File: src/rtl/lcd_bitmap_buffer.sv
// Double-buffered 1-bpp bitmap store: packs a host byte stream into words, fills the back bank and
// swaps banks at LCD vsync. Optional LCD_BB_TESTPAT_EN shows a checkerboard instead of blank before the first swap.
module lcd_bitmap_buffer #(
  parameter int ADDR_W      = 6,
  parameter int DATA_W      = 32,
  parameter int SWAP_ON_VSY = 1
) (
  input  logic              clk,
  input  logic              rst_n,
  input  logic              in_valid,
  output logic              in_ready,
  input  logic [7:0]        in_data,
  input  logic              in_sof,
  input  logic              lcd_vsy,
  input  logic [ADDR_W-1:0] ram_ab,
  output logic [DATA_W-1:0] ram_db,
  output logic              frame_done,
  output logic              err_sync
);

  localparam int DEPTH = 1 << ADDR_W;
  localparam int BPW   = DATA_W / 8;
  localparam int KW    = (BPW > 1) ? $clog2(BPW) : 1;
  localparam logic [KW-1:0]     K_LAST = KW'(BPW - 1);
  localparam logic [ADDR_W-1:0] A_LAST = '1;

  typedef enum logic [1:0] {IDLE, FILL, WAIT_SWAP, SWAP} state_t;

  state_t              state_reg;
  logic                in_ready_reg;
  logic                frame_done_reg;
  logic                err_sync_reg;
  logic                disp_bank_reg;
  logic                disp_valid_reg;
  logic                vsy_q;
  logic [KW-1:0]       k_reg;
  logic [ADDR_W-1:0]   w_addr_reg;
  logic [DATA_W-1:0]   word_reg;

  logic [DATA_W-1:0]   mem [0:2*DEPTH-1];
  logic [DATA_W-1:0]   rd_data_reg;
  logic [DATA_W-1:0]   blank_reg;
  logic [DATA_W-1:0]   blank_next;
  logic                rd_valid_reg;

  logic                store;
  logic                commit;
  logic                vsy_edge;
  logic [KW-1:0]       k_eff;
  logic [ADDR_W-1:0]   a_eff;
  logic [DATA_W-1:0]   wr_word;

  // An in_sof byte always lands at word 0, byte 0, whether starting or restarting an image.
  always_comb begin
    store    = in_valid & in_ready_reg & (in_sof | (state_reg == FILL));
    k_eff    = in_sof ? '0 : k_reg;
    a_eff    = in_sof ? '0 : w_addr_reg;
    commit   = store & (k_eff == K_LAST);
    vsy_edge = vsy_q & ~lcd_vsy;
  end

  genvar gi;
  generate
    for (gi = 0; gi < BPW; gi++) begin : g_pack
      localparam logic [KW-1:0] KI = KW'(gi);
      assign wr_word[8*gi +: 8] = (k_eff == KI) ? in_data : word_reg[8*gi +: 8];
    end
  endgenerate

  always_ff @(posedge clk or negedge rst_n) begin
    if (!rst_n) begin
      state_reg      <= IDLE;
      in_ready_reg   <= 1'b1;
      frame_done_reg <= 1'b0;
      err_sync_reg   <= 1'b0;
      disp_bank_reg  <= 1'b0;
      disp_valid_reg <= 1'b0;
      vsy_q          <= 1'b1;
      k_reg          <= '0;
      w_addr_reg     <= '0;
      word_reg       <= '0;
    end else begin
      vsy_q          <= lcd_vsy;
      frame_done_reg <= 1'b0;
      err_sync_reg   <= 1'b0;
      if (store) begin
        word_reg     <= wr_word;
        err_sync_reg <= in_sof & (state_reg == FILL);
        if (commit) begin
          k_reg      <= '0;
          w_addr_reg <= a_eff + 1'b1;
          if (a_eff == A_LAST) begin
            state_reg    <= WAIT_SWAP;
            in_ready_reg <= 1'b0;
          end else begin
            state_reg <= FILL;
          end
        end else begin
          k_reg      <= k_eff + 1'b1;
          w_addr_reg <= a_eff;
          state_reg  <= FILL;
        end
      end
      case (state_reg)
        WAIT_SWAP: begin
          if (SWAP_ON_VSY == 0 || vsy_edge) begin
            state_reg      <= SWAP;
            disp_bank_reg  <= ~disp_bank_reg;
            disp_valid_reg <= 1'b1;
            frame_done_reg <= 1'b1;
          end
        end
        SWAP: begin
          state_reg    <= IDLE;
          in_ready_reg <= 1'b1;
        end
        default: ;
      endcase
    end
  end

  // Writes always target the back bank, so the displayed bank is never disturbed.
  always_ff @(posedge clk) begin
    if (commit)
      mem[{~disp_bank_reg, a_eff}] <= wr_word;
    rd_data_reg <= mem[{disp_bank_reg, ram_ab}];
  end

`ifdef LCD_BB_TESTPAT_EN
  assign blank_next = ram_ab[0] ? {(DATA_W/2){2'b10}} : {(DATA_W/2){2'b01}};
`else
  assign blank_next = '0;
`endif

  always_ff @(posedge clk or negedge rst_n) begin
    if (!rst_n) begin
      rd_valid_reg <= 1'b0;
      blank_reg    <= '0;
    end else begin
      rd_valid_reg <= disp_valid_reg;
      blank_reg    <= blank_next;
    end
  end

  // RAM contents are never reset; rd_valid_reg masks them until the first swap.
  assign ram_db     = rd_valid_reg ? rd_data_reg : blank_reg;
  assign in_ready   = in_ready_reg;
  assign frame_done = frame_done_reg;
  assign err_sync   = err_sync_reg;

endmodule
File: config.mk
export PLATFORM = asap7
export DESIGN_NAME = lcd_bitmap_buffer
export DESIGN_NICKNAME = d
export VERILOG_FILES = /design/src/rtl/lcd_bitmap_buffer.sv
export SDC_FILE = /design/constraint.sdc
export NUM_CORES = 2
export LEC_CHECK = 0
export BUFFER_PORTS_ARGS = -buffer_cell BUFx2_ASAP7_75t_R
export CORE_MARGIN = 1
export CORE_UTILIZATION = 55
export CORNER = TC
export DETAILED_ROUTE_END_ITERATION = 7
export PLACE_DENSITY = 0.82
export SETUP_SLACK_MARGIN = 10.0
export SLEW_MARGIN = 5
export SYNTH_ARGS = -nofsm -noshare
export SYNTH_HDL_FRONTEND = slang
export SYNTH_SLANG_ARGS = --single-unit
File: constraint.sdc
# times in ps, capacitances in fF
create_clock -name clk -period 450 [get_ports clk]
set_input_delay 45 -clock clk [delete_from_list [all_inputs] [get_ports clk]]
set_output_delay 45 -clock clk [all_outputs]
set_load 3 [all_outputs]
==> reports/results.txt <==
First-pass GRT wire length: 110000 µm
Slowest cell delay on critical path: 64 ps
Dominant cells by area after synthesis: DFFHQNx1 (42%), OA21x2 (15%), NAND2x1 (15%), OA211x2 (6.6%), BUFx2 (5.3%)
Boundary pin count: 54
Share of cells above drive strength 1: 0.395
Worst Path Buf+Inv: 3
Yosys cell types: 38
# nets final: 21400
Clock sinks: 4177
Crit path max fanout: 64
Post-Route Skew: 18.2 ps
Part of the cycle the worst path needs: 0.989
Fillers: 23800
Synthesized cell area: 0.00284 mm²
WS Path Type: reg -> reg
CP required: 568 ps
Die Area: 0.00546 mm²
Drt pass-1 iters: 7
RSZ-0062 raised after global routing: yes
Max VDD drop: 5650 µV
Yosys warns: 1
Die Span Y: 73.9 µm
Yosys top cell area share: 0.423
Critical path launch point type: flip-flop
Inst Count DP: 21900
Power share of the combinational group: 0.067
Root buffer cell: BUFx16f
Sw Ratio: 0.223
Seq pwr share: 0.495
Largest area contributor in the netlist: DFFHQNx1
Max clock buf depth: 4
Post-synthesis sequential area ratio: 0.430
1st-iter DRT viols: 5833
Max Cap Viol: 0
Clock Power Share: 0.437
DRC errors left: 0
CP dominant cell by count: OR3x1
CP Capture Type: flip-flop
Die W: 73.9 µm
Final setup fails: 0
Worst-path clk slew: 17 ps
Crit path launch: k_reg[1]$_DFFE_PN0P_
Critical path arrival: 563 ps
Largest net degree at the start of global routing: 105
Max reg flops: 4096
Wire per inst: 3.50 µm
F_max: 2.25 GHz
Pre-CTS setup slack: -29.7 ps
Headroom to the max-slew limit: 0.305
Starting Density: 0.553
Via density: 9.17
Status: complete, no violations
CTS buffer count: 212
Commonest non-fill, non-tap cell in the layout: NAND2x1
HPWL Detailed: 51500 µm
Seq cells post-synth: 4177
Leakage: 3190 nW
GRT Total Usage: 0.164
CTS H-tree depth: 4
Post-synth ARST share: 0.0117
Hold Crit Class: in -> reg
Hold path startpoint: in_data[5]
Reg2reg start: k_reg[1]$_DFFE_PN0P_
Core Area: 0.00514 mm²
Pwr Density: 7450 mW/mm²
Detail Route Antenna Nets: 0
Most frequent cells in the layout: NAND2x1 (4774), OA21x2 (4252), DFFHQNx1 (4128), OA211x2 (1620), AO21x1 (1442)
Mapped Avg Cell Area: 0.129 µm²
Final Routed Wirelength: 78100 µm
Slew Viols, Final: 0
Non-Filler Instances: 22300
Slew @ Worst Pin: 223 ps
Main synth FF type: DFFHQNx1
Design internal power: 0.0172 W
Final Hold Viols: 0
NetSw: 0.00494 W
Vias: 205000
Grt total ovfl: 0
Setup TNS: 0 ps
Clock Latency Late Sink: 147 ps
CP Cell Sequence: OR3x1 -> OR5x1 -> OR3x2 -> BUFx6f -> BUFx3 -> OR3x1 -> BUFx24 -> NAND2x1 -> OA21x2
Slowest cell on crit path: DFFASRHQNx1
Setup WS post-layout: 5.13 ps
Core Rows: 265
Vias in the first global route: 174000
# diodes: 0
# port buffers: 53
TritonCTS clock tree: built
WHS: 30.9 ps
CP top delay family: simple AND/OR/NAND/NOR gates
Gate Count Post-Synth: 22000
Tot Pwr: 0.0222 W
Synth-to-Final Area Change: 4.70%
Period minus WS final: 445 ps
GP Congestion: 0.630
per-stage QoR:
step / area [µm²] / util
2_1_floorplan: 2850 / -
3_3_place_gp: 2850 / 0.555
3_5_place_dp: 2850 / 0.555
4_1_cts: 2980 / 0.579
5_1_grt: 2980 / 0.579
6_report: 2980 / 0.579
metal layers:
| layer | vias up | wire length (µm) | global-route usage |
|---|---|---|---|
| M1 | 72300 | - | - |
| M2 | 113000 | 23400 | 0.366 |
| M7 | - | 80 | 0.00142 |
| M4 | 1568 | 14700 | 0.0689 |
| M5 | 73 | 2780 | 0.0354 |
| M6 | 12 | 143 | 0.00206 |
| M3 | 18100 | 37100 | 0.332 |
power by group through the flow:
stage / Combinational [W] / Sequential, W / Clock [W]
4_1_cts: 0.00146 / 0.0110 / 0.00961
3_5_place_dp: 0.00145 / 0.0114 / 0
3_3_place_gp: 0.00145 / 0.0114 / 0
2_1_floorplan: 0.00107 / 0.0114 / 0
6_report: 0.00149 / 0.0110 / 0.00969
5_1_grt: 0.00152 / 0.0110 / 0.00991
path summary, 6_finish.rpt:
| path | endpoint | slack, ps | depth (start not counted) |
|---|---|---|---|
| hold / removal | mem[6][13]$_DFFE_PP_ | 31 | 4 |
| min in group asynchronous | in_ready$_DFFE_PN1P_ | 31 | 9 |
| setup reg to reg | mem[19][4]$_DFFE_PP_ | 5 | 9 |
| setup / recovery | mem[19][4]$_DFFE_PP_ | 5 | 9 |
| max in group asynchronous | vsy_q$_DFF_PN1_ | 295 | 10 |
| hold reg to reg | rd_valid_reg$_DFF_PN0_ | 39 | 1 |
layout make-up:
type | instances | area (µm²) | area share
multi-input cells | 14200 | 1390 | 0.467
tie cells | 49 | 2.14 | 0.000720
clock inverters | 56 | 6.81 | 0.00229
clock buffers | 331 | 114 | 0.0383
repair buffers | 1338 | 156 | 0.0525
well taps | 797 | 23.2 | 0.00781
flip-flops and latches | 4177 | 1220 | 0.411
inverters | 1403 | 61.7 | 0.0207
cell families after synthesis:
| logic type | count (synthesis) | synth area share |
|---|---|---|
| flip-flops | 4177 | 0.430 |
| AO/OA/AOI/OAI | 7919 | 0.294 |
| XOR/XNOR | 4 | 0.000226 |
| other | 1 | 0.0000154 |
| AND/OR/NAND/NOR | 6239 | 0.194 |
| buffers and inverters | 3664 | 0.0815 |
cell usage after synthesis, types with 73 or more instances:
cell / number
AOI21x1: 120
OR3x1: 194
AND2x2: 405
AOI211x1: 188
OR2x2: 281
OR4x1: 300
NAND2x1: 4780
AND3x1: 73
BUFx3: 119
OA211x2: 1620
DFFHQNx1: 4128
BUFx2: 2081
NOR2x1: 156
OA21x2: 4252
INVx1: 1402
AO21x1: 1474
worst reg2reg max path, stage by stage (launching register included):
cell,delay (ps)
DFFASRHQNx1,64
OR3x1,32
OR5x1,60
OR3x2,52
BUFx6f,24
BUFx3,21
OR3x1,39
BUFx24,34
NAND2x1,69
OA21x2,26
timing repair:
item	in CTS	in global routing
gates resized for setup	11	13
gates cloned	1	3
setup endpoints to repair	38	150
setup buffers	5	6
hold buffers	43	0
hold endpoints to repair	300	0
pin swaps	2	2
Note: power is estimated with default switching activity, not from simulation.
